### config.mk
export PLATFORM = ihp-sg13g2
export DESIGN_NAME = traffic_conflict_monitor
export DESIGN_NICKNAME = d
export VERILOG_FILES = /design/src/rtl/tlc_pkg.sv /design/src/rtl/tlc_run_counter.sv /design/src/rtl/traffic_conflict_monitor.sv
export SDC_FILE = /design/constraint.sdc
export NUM_CORES = 1
export LEC_CHECK = 0
export BUFFER_PORTS_ARGS = -buffer_cell sg13g2_buf_1
export CAP_MARGIN = 20
export CELL_PAD_IN_SITES_DETAIL_PLACEMENT = 1
export CELL_PAD_IN_SITES_GLOBAL_PLACEMENT = 2
export CORE_ASPECT_RATIO = 1.1
export CORE_MARGIN = 22
export CORE_UTILIZATION = 40
export CTS_BUF_LIST = sg13g2_buf_2
export DETAILED_ROUTE_END_ITERATION = 8
export PLACE_DENSITY = 0.83
export RECOVER_POWER = 50
export SLEW_MARGIN = 20
export SYNTH_ARGS = -nofsm -noshare
export SYNTH_HDL_FRONTEND = slang
export SYNTH_HIERARCHICAL = 1
export SYNTH_SLANG_ARGS = --single-unit
### constraint.sdc
create_clock -name clk -period 1.7 [get_ports clk]
set_input_delay 0 -clock clk [delete_from_list [all_inputs] [get_ports clk]]
set_output_delay 0 -clock clk [all_outputs]
set_load 0.03 [all_outputs]
### src/rtl/tlc_pkg.sv
// Shared lamp encodings, fault codes and monitor state encoding for the
// traffic conflict monitor.
package tlc_pkg;

    localparam logic [2:0] LAMP_RED = 3'b100;
    localparam logic [2:0] LAMP_YEL = 3'b010;
    localparam logic [2:0] LAMP_GRN = 3'b001;

    localparam logic [2:0] FLT_NONE      = 3'b000;
    localparam logic [2:0] FLT_INVALID   = 3'b001;
    localparam logic [2:0] FLT_CONFLICT  = 3'b010;
    localparam logic [2:0] FLT_SHORT_YEL = 3'b011;
    localparam logic [2:0] FLT_STUCK     = 3'b100;

    localparam int FLASH_HALF = 4;

    typedef enum logic {
        MON_MONITOR = 1'b0,
        MON_LATCHED = 1'b1
    } mon_state_e;

    function automatic logic isOneHot(input logic [2:0] code);
        return (code == LAMP_RED) || (code == LAMP_YEL) || (code == LAMP_GRN);
    endfunction

endpackage

### src/rtl/tlc_run_counter.sv
// Saturating run-length counter: sync reset to 0, restart loads 1 (or 0 when
// not enabled), otherwise counts up while enabled and holds at all-ones.
module tlc_run_counter #(
    parameter int DW = 6
) (
    input  logic          clk_i,
    input  logic          rst_i,
    input  logic          restart_i,
    input  logic          enable_i,
    output logic [DW-1:0] count_o
);

    localparam logic [DW-1:0] CNT_MAX = '1;

    logic [DW-1:0] count_q, count_d;

    always_comb begin
        count_d = count_q;
        if (restart_i) begin
            count_d = enable_i ? DW'(1) : '0;
        end else if (enable_i && (count_q != CNT_MAX)) begin
            count_d = count_q + DW'(1);
        end
    end

    always_ff @(posedge clk_i) begin
        if (rst_i) begin
            count_q <= '0;
        end else begin
            count_q <= count_d;
        end
    end

    assign count_o = count_q;

endmodule

### src/rtl/traffic_conflict_monitor.sv
// Lamp-side safety checker: latches the first invalid/conflict/short-yellow/stuck
// fault until clear or reset. Define TLC_FLASH_OUT_EN for flashing-red lamp outputs.
module traffic_conflict_monitor
    import tlc_pkg::*;
#(
    parameter int MIN_YELLOW = 3,
    parameter int MAX_DWELL  = 32,
    parameter int DW         = 6
) (
    input  logic          clk,
    input  logic          rst,
    input  logic [2:0]    highway,
    input  logic [2:0]    farmway,
    input  logic          clr,
    output logic          fault,
    output logic [2:0]    fault_code,
    output logic [DW-1:0] hw_yel_cnt
`ifdef TLC_FLASH_OUT_EN
    ,
    output logic [2:0]    hw_lamp,
    output logic [2:0]    fw_lamp
`endif
);

    localparam logic [DW-1:0] MIN_YEL_C  = DW'(MIN_YELLOW);
    localparam logic [DW-1:0] STUCK_AT_C = DW'(MAX_DWELL - 1);

    logic [2:0]    prevHw_q, prevFw_q;
    logic          histValid_q;
    logic [DW-1:0] hwYelCnt, fwYelCnt, dwellCnt;
    mon_state_e    state_q, state_d;
    logic          fault_q, fault_d;
    logic [2:0]    code_q, code_d;
    logic          clearDwell;
    logic          isRest, combChanged;
    logic          invalidDet, conflictDet, shortYelDet, stuckDet, anyFault;
    logic [2:0]    detCode;

    assign isRest      = (highway == LAMP_GRN) && (farmway == LAMP_RED);
    assign combChanged = {highway, farmway} != {prevHw_q, prevFw_q};
    assign invalidDet  = !isOneHot(highway) || !isOneHot(farmway);
    assign conflictDet = (highway != LAMP_RED) && (farmway != LAMP_RED);
    assign shortYelDet = histValid_q &&
        (((prevHw_q == LAMP_YEL) && (highway != LAMP_YEL) && (hwYelCnt < MIN_YEL_C)) ||
         ((prevFw_q == LAMP_YEL) && (farmway != LAMP_YEL) && (fwYelCnt < MIN_YEL_C)));
    // The dwell counter's next value is q+1 when the combination is unchanged.
    assign stuckDet    = histValid_q && !isRest && !combChanged && (dwellCnt >= STUCK_AT_C);
    assign anyFault    = invalidDet || conflictDet || shortYelDet || stuckDet;

    always_comb begin
        detCode = FLT_NONE;
        if (invalidDet) begin
            detCode = FLT_INVALID;
        end else if (conflictDet) begin
            detCode = FLT_CONFLICT;
        end else if (shortYelDet) begin
            detCode = FLT_SHORT_YEL;
        end else if (stuckDet) begin
            detCode = FLT_STUCK;
        end
    end

    tlc_run_counter #(.DW(DW)) u_hw_yel (
        .clk_i     (clk),
        .rst_i     (rst),
        .restart_i (highway != LAMP_YEL),
        .enable_i  (highway == LAMP_YEL),
        .count_o   (hwYelCnt)
    );

    tlc_run_counter #(.DW(DW)) u_fw_yel (
        .clk_i     (clk),
        .rst_i     (rst),
        .restart_i (farmway != LAMP_YEL),
        .enable_i  (farmway == LAMP_YEL),
        .count_o   (fwYelCnt)
    );

    tlc_run_counter #(.DW(DW)) u_dwell (
        .clk_i     (clk),
        .rst_i     (rst || clearDwell),
        .restart_i (!histValid_q || combChanged || isRest),
        .enable_i  (1'b1),
        .count_o   (dwellCnt)
    );

    always_comb begin
        state_d    = state_q;
        fault_d    = fault_q;
        code_d     = code_q;
        clearDwell = 1'b0;
        unique case (state_q)
            MON_MONITOR: begin
                if (anyFault) begin
                    fault_d = 1'b1;
                    code_d  = detCode;
                    state_d = MON_LATCHED;
                end
            end
            MON_LATCHED: begin
                // A violation arriving together with clr re-latches with its own code.
                if (clr && anyFault) begin
                    code_d = detCode;
                end else if (clr) begin
                    fault_d    = 1'b0;
                    code_d     = FLT_NONE;
                    state_d    = MON_MONITOR;
                    clearDwell = 1'b1;
                end
            end
            default: state_d = MON_MONITOR;
        endcase
    end

    always_ff @(posedge clk) begin
        if (rst) begin
            state_q     <= MON_MONITOR;
            fault_q     <= 1'b0;
            code_q      <= FLT_NONE;
            prevHw_q    <= '0;
            prevFw_q    <= '0;
            histValid_q <= 1'b0;
        end else begin
            state_q     <= state_d;
            fault_q     <= fault_d;
            code_q      <= code_d;
            prevHw_q    <= highway;
            prevFw_q    <= farmway;
            histValid_q <= 1'b1;
        end
    end

    assign fault      = fault_q;
    assign fault_code = code_q;
    assign hw_yel_cnt = hwYelCnt;

`ifdef TLC_FLASH_OUT_EN
    localparam logic [1:0] FLASH_LAST = 2'(FLASH_HALF - 1);

    logic [2:0] hwLamp_q, hwLamp_d, fwLamp_q, fwLamp_d;
    logic [1:0] flashCnt_q, flashCnt_d;

    // Flashing red starts lit on the latch edge and toggles every FLASH_HALF cycles.
    always_comb begin
        flashCnt_d = '0;
        hwLamp_d   = highway;
        fwLamp_d   = farmway;
        if (state_d == MON_LATCHED) begin
            if (state_q == MON_MONITOR) begin
                hwLamp_d = LAMP_RED;
                fwLamp_d = LAMP_RED;
            end else if (flashCnt_q == FLASH_LAST) begin
                hwLamp_d = hwLamp_q ^ LAMP_RED;
                fwLamp_d = fwLamp_q ^ LAMP_RED;
            end else begin
                flashCnt_d = flashCnt_q + 2'd1;
                hwLamp_d   = hwLamp_q;
                fwLamp_d   = fwLamp_q;
            end
        end
    end

    always_ff @(posedge clk) begin
        if (rst) begin
            hwLamp_q   <= LAMP_RED;
            fwLamp_q   <= LAMP_RED;
            flashCnt_q <= '0;
        end else begin
            hwLamp_q   <= hwLamp_d;
            fwLamp_q   <= fwLamp_d;
            flashCnt_q <= flashCnt_d;
        end
    end

    assign hw_lamp = hwLamp_q;
    assign fw_lamp = fwLamp_q;
`endif

endmodule

After elaboration in Yosys (flattened, before gate mapping)
Cells that the tools add are included.
{"block": "word_totals", "out_inout_bits": 10, "register_bits": 30}
{"block": "op_classes", "add_sub_neg": 3, "n_lt_le_gt_ge": 3, "bitwise": 1, "mux": 28, "n_reduce_logical": 36, "eq_ne": 20}
{"cell": "$mux 6", "count": 4}
{"cell": "$mux 3", "count": 7}
{"cell": "$add 6x1->6 const B", "count": 3}
{"cell": "$ne 6x6->1 const B", "count": 3}
{"cell": "$mux 1", "count": 14}
{"cell": "$logic_and 1x1->1", "count": 13}
{"cell": "$eq 3x2->1 const B", "count": 4}
{"cell": "$logic_or 1x1->1", "count": 12}
{"cell": "$lt 6x2->1 const B", "count": 2}
{"cell": "$ne 3x2->1 const B", "count": 3}
{"cell": "$eq 3x1->1 const B", "count": 2}
{"cell": "$eq 3x3->1 const B", "count": 2}
{"cell": "$ge 6x5->1 const B", "count": 1}
{"cell": "$ne 2x2->1 const B", "count": 3}
{"cell": "$ne 3x3->1 const B", "count": 2}
{"cell": "$ne 6x6->1", "count": 1}
{"cell": "$pmux 3 s2", "count": 1}
{"cell": "$reduce_bool 2->1", "count": 3}
{"cell": "$logic_not 1->1", "count": 5}
{"cell": "$pmux 1 s2", "count": 2}
{"cell": "$reduce_and 3->1", "count": 1}
{"cell": "$reduce_and 2->1", "count": 1}
{"cell": "$reduce_or 2->1", "count": 1}
{"cell": "$not 1->1", "count": 1}

Logic depth before layout (Yosys ltp)
Gate-level depths: netlist (run 1).
{"block": "depth", "word_depth": 13, "mapped_depth": 9}

By module
Netlist (run 1), hierarchy kept.
{"module": "tlc_run_counter", "cells_per_inst": 34, "n_inst": 3, "seq_area_each_um2": 293.9, "area_each_um2": 593.3}
{"module": "traffic_conflict_monitor", "cells_per_inst": 105, "n_inst": 1, "seq_area_each_um2": 587.9, "area_each_um2": 1554.9}

Worst setup path before layout (run 1)
No wires, ideal clock.
{"block": "synth_path", "path_kind": "register to register", "startpoint": "register u_hw_yel.count_q[2], in the netlist u_hw_yel/count_o[2]", "endpoint": "register u_dwell.count_q[5], in the netlist u_dwell/count_o[5]", "t_arrival_ns": 1.239, "path_slack_ns": 0.343, "required_ns": 1.581, "setup_time_ns": 0.119, "period_less_slack_ns": 1.357, "path_stages_with_launch": 9, "n_path_buf": 0, "cell_sequence": "dfrbpq_1 -> nor4_1 -> nand4_1 -> nand2_1 -> a221oi_1 -> a21o_1 -> nor2_1 -> nand4_1 -> nand2_1"}
{"block": "synth_via", "elab_chain_len": 11}
{"item": "start: declaration", "line_no": "tlc_run_counter.sv:15", "source": "logic [DW-1:0] count_q, count_d;"}
{"item": "start signal: assignment", "line_no": "tlc_run_counter.sv:30", "source": "count_q <= count_d;"}
{"item": "$lt 6x2->1", "line_no": "traffic_conflict_monitor.sv:44", "source": "(((prevHw_q == LAMP_YEL) && (highway != LAMP_YEL) && (hwYelCnt < MIN_YEL_C)) ||"}
{"item": "$logic_and 1x1->1", "line_no": "traffic_conflict_monitor.sv:44"}
{"item": "$logic_or 1x1->1", "line_no": "traffic_conflict_monitor.sv:44"}
{"item": "$logic_and 1x1->1", "line_no": "traffic_conflict_monitor.sv:43", "source": "assign shortYelDet = histValid_q &&"}
{"item": "$logic_or 1x1->1 (2 in series)", "line_no": "traffic_conflict_monitor.sv:48", "source": "assign anyFault = invalidDet || conflictDet || shortYelDet || stuckDet;"}
{"item": "$logic_and 1x1->1", "line_no": "traffic_conflict_monitor.sv:102", "source": "if (clr && anyFault) begin"}
{"item": "$mux 1", "line_no": "traffic_conflict_monitor.sv:102"}
{"item": "$mux 1", "line_no": "traffic_conflict_monitor.sv:92", "source": "unique case (state_q)"}
{"item": "$logic_or 1x1->1", "line_no": "traffic_conflict_monitor.sv:81", "source": ".rst_i (rst || clearDwell),"}
{"item": "$reduce_or 2->1 (no line)"}
{"item": "end signal: assignment", "line_no": "tlc_run_counter.sv:30"}
{"item": "end: declaration", "line_no": "tlc_run_counter.sv:15"}
No other way between the ends.
A chain may end at the register's enable or synchronous reset.

Worst setup path in the final report (run 1)
Same ends and word-level chain as after synthesis.

==> results.sh, run 1 <==
export IMPL_p_clk_frac=0.197
export IMPL_rr_worst_depth=8
export IMPL_whs_endpoint="prevHw_q[1]$_SDFF_PP0_"
export IMPL_clock_path_buffers=2
export IMPL_synth_ff_type="dfrbpq_1"
export IMPL_grtUsageTotal=0.0512
export IMPL_fin_tns_setup_ps=0
export IMPL_fin_crit_ps=1560
export IMPL_synth_seq_cells=30
export IMPL_antenna_cells=0
export IMPL_design_die_area_um2=18300
export IMPL_worstMarginPinSlew_ps=241
export IMPL_setup_viol=0
export IMPL_place_inst=260
export IMPL_grt_antenna_before_repair=0
export IMPL_final_nets=286
export IMPL_maxSlewHeadroom=0.904
export IMPL_drc=0
export IMPL_post_cts_resized=0
export IMPL_grt_pass1_vias=1752
export IMPL_synth_warning_count=6
export IMPL_syn_inst=207
export IMPL_io_pins=19
export IMPL_r2r_slack_ps=140
export IMPL_wirelength_um=6310
export IMPL_cp_start_kind="flip-flop"
export IMPL_yosysTopAreaCellShare=0.441
export IMPL_pwr_density_cell_nw_per_um2=350
export IMPL_p_sw_frac=0.175
export IMPL_overflow=0
export IMPL_critPathRequiredTime_ps=1830
export IMPL_syn_to_final_growth_pct=15.8
export IMPL_synth_area_leaders="dfrbpq_1, nor4_2, a21oi_1"
export IMPL_pwr_share_seq=0.724
export IMPL_rows=25
export IMPL_ir_drop_v=0.00315
export IMPL_grt_first_pass_wirelength_um=10600
export IMPL_rsz0062_at_grt="false"
export IMPL_min_path_cells=3
export IMPL_maxSlewViolCount=0
export IMPL_die_y_um=140
export IMPL_gp_congestion=0.495
export IMPL_drt_first_pass_iters=4
export IMPL_maxCapViolCount=0
export IMPL_hpwl_um=4910
export IMPL_postRouteAntennaNets=0
export IMPL_yosysSeqAreaShare=0.441
export IMPL_drt_iter0_drc=49
export IMPL_yosysMostFrequentCell="dfrbpq_1"
export IMPL_finClkSkew_ps=5.47
export IMPL_max_freq_mhz=642
export IMPL_grt_max_degree=9
export IMPL_fin_cells=277
export IMPL_final_hold_viol_count=0
export IMPL_hp_start="highway[1]"
export IMPL_p_comb_frac=0.078
export IMPL_crit_start="u_hw_yel/count_o[2]$_SDFFE_PP0P_"
export IMPL_leakagePower_nw=254
export IMPL_ys_types=30
export IMPL_crit_arrival_ps=1680
export IMPL_cts_sinks=30
export IMPL_worst_path_max_fanout=8
export IMPL_critPathKind="reg -> reg"
export IMPL_htreeDepth=3
export IMPL_status="finished, final reports clean"
export IMPL_drv_fanout=0
export IMPL_clkSlewWorstSetupHoldPaths_ps=50
export IMPL_p_sw_mw=0.236
export IMPL_drive_gt1_frac=0.119
export IMPL_rr_startpoint="u_hw_yel/count_o[2]$_SDFFE_PP0P_"
export IMPL_r2r_end="u_dwell/count_o[5]$_SDFFE_PP0P_"
export IMPL_clockRootBuffer="buf_2"
export IMPL_cts_tree="done"
export IMPL_dieWidth_um=131
export IMPL_tap_cells=0
export IMPL_viasPerCell=5.66
export IMPL_yosysTopAreaCell="dfrbpq_1"
export IMPL_hp_class="in -> reg"
export IMPL_portBuffers=18
export IMPL_cp_end_kind="flip-flop"
export IMPL_start_util=0.406
export IMPL_syn_avg_cell_area_um2=16.1
export IMPL_clkLatencyLatePin_ps=240
export IMPL_wire_per_inst_um=22.8
export IMPL_synth_cell_area_um2=3330
export IMPL_fp_coreArea_um2=8210
export IMPL_cts_made_buffers=9
export IMPL_period_share=0.916
export IMPL_vias=1568
export IMPL_internal_power_mw=1.11
export IMPL_synth_common_cells="dfrbpq_1, a21oi_1, inv_1"
[cell families (layout without fill, tap and decap cells)]
group / Yosys count / after routing / synth area share
flops: 30 / 30 / 0.441
buf+inv: 18 / 57 / 0.0408
compound gates: 38 / 38 / 0.116
xor+xnor: 8 / 8 / 0.0348
simple gates: 109 / 109 / 0.359
other cells: 4 / 35 / 0.00871
[layout make-up]
type                    instances  area (µm²)
repair buffers                 31         263
tie cells                      35         254
fillers                       604        4350
clock inverters                 2        10.9
multi-input cells             155        1700
clock buffers                   9        81.6
flip-flops and latches         30        1470
inverters                      15        81.6
[stage by stage]
stage          hold slack, ps  instance area, µm²  setup slack, ps  power (mW)   util
3_3_place_gp              230                3690              233        1.09  0.449
4_1_cts                  26.7                3840              140        1.36  0.468
2_1_floorplan            58.7                3560              343        1.06      -
5_1_grt                  15.0                3860             1.81        1.41  0.470
6_report                 31.8                3860              143        1.35  0.470
3_5_place_dp              232                3690              189        1.09  0.449
[flip-flops by register name, summed over array words and instances (netlist names)]
register	flops
u_dwell/count_o	6
u_fw_yel/count_o	6
u_hw_yel/count_o	6
fault_code	3
prevFw_q	3
prevHw_q	3
fault	1
histValid_q	1
state_q	1
[routing by layer]
layer | global-route usage | wire, µm | vias up
Metal2 | 0.132 | 3630 | 684
Metal1 | - | - | 878
Metal3 | 0.0796 | 2630 | 6
Metal4 | 0 | 49 | 0
Metal5 | 0 | 0 | -
[power groups by stage]
stage / logic, mW / registers [mW] / clock network [mW]
after floorplan: 0.0670 / 0.993 / 0
after global placement: 0.0979 / 0.991 / 0
after detailed placement: 0.0985 / 0.991 / 0
after CTS: 0.104 / 0.977 / 0.279
after global routing: 0.120 / 0.977 / 0.310
final: 0.106 / 0.978 / 0.266
[worst max-delay path, stage by stage, from the launching register on]
cell	delay (ps)
dfrbpq_1	260
nor4_1	230
nand4_1	190
nand2_1	100
a221oi_1	130
a21o_1	220
nor2_1	130
nand4_1	130
nand2_1	50
[cell usage in the layout, fill, tap and decap left out]
cell type	count
nor2_2	3
a21oi_1	22
buf_1	26
a21oi_2	3
nand3b_1	3
inv_1	17
a21o_1	2
a221oi_1	3
buf_2	10
nor3_1	9
a22oi_1	2
nor4_2	11
o21ai_1	6
nand4_1	12
and2_1	11
xnor2_1	8
nand2_1	13
and3_1	2
nor2_1	12
dfrbpq_1	30
and4_1	4
dlygate4sd3_1	4
nor2b_1	6
nand3_1	6
nand2b_2	1
and3_2	3
tiehi	35
nand2b_1	3
or3_2	2
or4_1	1
nor4_1	7
[how the worst max path moves through the flow]
stage                                      endpoint  slack (ps)  cells past startpoint
floorplan           u_dwell/count_o[5]$_SDFFE_PP0P_         340                      8
global placement    u_dwell/count_o[5]$_SDFFE_PP0P_         230                      8
detailed placement  u_dwell/count_o[5]$_SDFFE_PP0P_         190                      8
CTS                 u_dwell/count_o[5]$_SDFFE_PP0P_         140                     10
global route        u_dwell/count_o[5]$_SDFFE_PP0P_           2                      8
finish              u_dwell/count_o[5]$_SDFFE_PP0P_         140                      8
[what timing repair did]
item / CTS / global route
setup buffers: 0 / 2
setup endpoints to repair: 0 / 1
hold buffers: 4 / 0
endpoints found under the hold margin: 7 / 0
Note: power is estimated with default switching activity, not from simulation.
==> run 2, diff against run 1 <==
--- a/config.mk
+++ b/config.mk
@@ -16,6 +16,7 @@
 export DETAILED_ROUTE_END_ITERATION = 8
 export PLACE_DENSITY = 0.83
 export RECOVER_POWER = 50
+export REMOVE_ABC_BUFFERS = 1
 export SLEW_MARGIN = 20
 export SYNTH_ARGS = -nofsm -noshare
 export SYNTH_HDL_FRONTEND = slang
==> results.sh, run 2 (synthesis gave the netlist of run 1 again) <==
export IMPL_cts_setup_buffers=0
export IMPL_drive_gt1_frac=0.117
export IMPL_fin_tns_setup_ps=0
export IMPL_postRouteAntennaNets=0
export IMPL_max_freq_mhz=629
export IMPL_rows=25
export IMPL_metal2_length_um=3400
export IMPL_route_metal3_wl_um=2660
export IMPL_final_cell_mix="tiehi, dfrbpq_1, buf_1"
export IMPL_post_cts_resized=0
export IMPL_worst_path_max_delay_cell="dlygate4sd3_1"
export IMPL_overflow=0
export IMPL_critPathKind="in -> reg"
export IMPL_pwr_density_cell_nw_per_um2=355
export IMPL_dieWidth_um=131
export IMPL_drv_fanout=0
export IMPL_viasPerCell=5.93
export IMPL_total_power_mw=1.36
export IMPL_drt_first_pass_iters=4
export IMPL_tap_cells=0
export IMPL_final_common_cell="tiehi"
export IMPL_hp_class="in -> reg"
export IMPL_drt_iter0_drc=67
export IMPL_setup_viol=0
export IMPL_hold_buffers=4
export IMPL_period_share=0.935
export IMPL_grt_pass1_vias=1714
export IMPL_metal4RoutedLength_um=96
export IMPL_hpwl_um=4780
export IMPL_cts_made_buffers=9
export IMPL_fin_cells=273
export IMPL_maxSlewViolCount=0
export IMPL_fp_coreArea_um2=8210
export IMPL_place_inst=258
export IMPL_syn_to_final_growth_pct=14.9
export IMPL_rsz0062_at_grt="false"
export IMPL_maxCapViolCount=0
export IMPL_cts_sinks=30
export IMPL_finClkSkew_ps=5.85
export IMPL_cp_slowest_stage_delay_ps=350
export IMPL_crit_top_cell="nand4_1"
export IMPL_die_y_um=140
export IMPL_design_die_area_um2=18300
export IMPL_critPathRequiredTime_ps=1830
export IMPL_cp_end_kind="flip-flop"
export IMPL_htreeDepth=3
export IMPL_start_util=0.406
export IMPL_final_nets=282
export IMPL_leakagePower_nw=259
export IMPL_grt_antenna_before_repair=0
export IMPL_grt_max_degree=9
export IMPL_clock_path_buffers=2
export IMPL_clkSlewWorstSetupHoldPaths_ps=50
export IMPL_crit_chain="dlygate4sd3_1 -> buf_1 -> xnor2_1 -> nand4_1 -> nor4_2 -> a221oi_1 -> a21o_1 -> nor2_1 -> nand4_1 -> nand2_1"
export IMPL_io_pins=19
export IMPL_portBuffers=18
export IMPL_worst_path_max_fanout=7
export IMPL_wirelength_um=6160
export IMPL_crit_arrival_ps=1720
export IMPL_grt_first_pass_wirelength_um=10100
export IMPL_fin_crit_ps=1590
export IMPL_cts_tree="done"
export IMPL_status="finished, final reports clean"
export IMPL_drc=0
export IMPL_cp_start_kind="primary input"
export IMPL_final_hold_viol_count=0
export IMPL_clockRootBuffer="buf_2"
export IMPL_ir_drop_v=0.00249
export IMPL_layout_setup_ws_ps=110
export IMPL_worstMarginPinSlew_ps=248
export IMPL_antenna_cells=0
export IMPL_grtUsageTotal=0.0492
export IMPL_gp_congestion=0.499
export IMPL_clkLatencyLatePin_ps=250
export IMPL_maxSlewHeadroom=0.901
export IMPL_pre_cts_ws_ps=172
export IMPL_vias=1619
export IMPL_wire_per_inst_um=22.6
-- run 2: changes by cell type in the layout (fill, tap and decap cells not counted), sizes merged --
cell  delta
buf      -4
-- run 2: area by class of cell --
type | instances | area [µm²]
tie cells | 35 | 254
clock inverters | 2 | 10.9
multi-input cells | 155 | 1700
fillers | 601 | 4380
repair buffers | 27 | 232
inverters | 15 | 81.6
clock buffers | 9 | 81.6
flip-flops and latches | 30 | 1470
-- run 2: path summary, 6_finish.rpt --
check	start	end	slack (ps)	cells after the start
worst min-delay path	highway[1]	prevHw_q[1]$_SDFF_PP0_	30	3
worst max-delay path	highway[0]	u_dwell/count_o[5]$_SDFFE_PP0P_	110	10
worst max register to register	u_fw_yel/count_o[2]$_SDFFE_PP0P_	u_dwell/count_o[5]$_SDFFE_PP0P_	160	9
worst min register to register	fault_code[1]$_SDFFE_PP0P_	fault_code[1]$_SDFFE_PP0P_	330	2
-- run 2: through the flow --
step / utilization / hold WS [ps] / cell area [µm²]
floorplan: - / 52.7 / 3510
global placement: 0.447 / 227 / 3670
detailed placement: 0.447 / 227 / 3670
CTS: 0.467 / 5.18 / 3830
global route: 0.467 / 1.15 / 3830
finish: 0.467 / 27.5 / 3830
-- run 2: worst max-delay path, delay by kind of cell --
family          cells  cell delay, ps
buf+inv             2             500
simple gates        5             770
compound gates      2             330
xor+xnor            1             130
-- run 2: routing by layer --
| metal | GRT usage | vias up | share of wire |
|---|---|---|---|
| Metal5 | 0 | - | 0 |
| Metal1 | - | 870 | - |
| Metal3 | 0.0756 | 20 | 0.43 |
| Metal2 | 0.128 | 729 | 0.55 |
| Metal4 | 0 | 0 | 0.016 |
-- run 2: power breakdown --
part,internal [mW],switching (mW),total (mW)
combinational,0.0387,0.0668,0.105
clock,0.107,0.172,0.279
sequential,0.966,0.00997,0.976
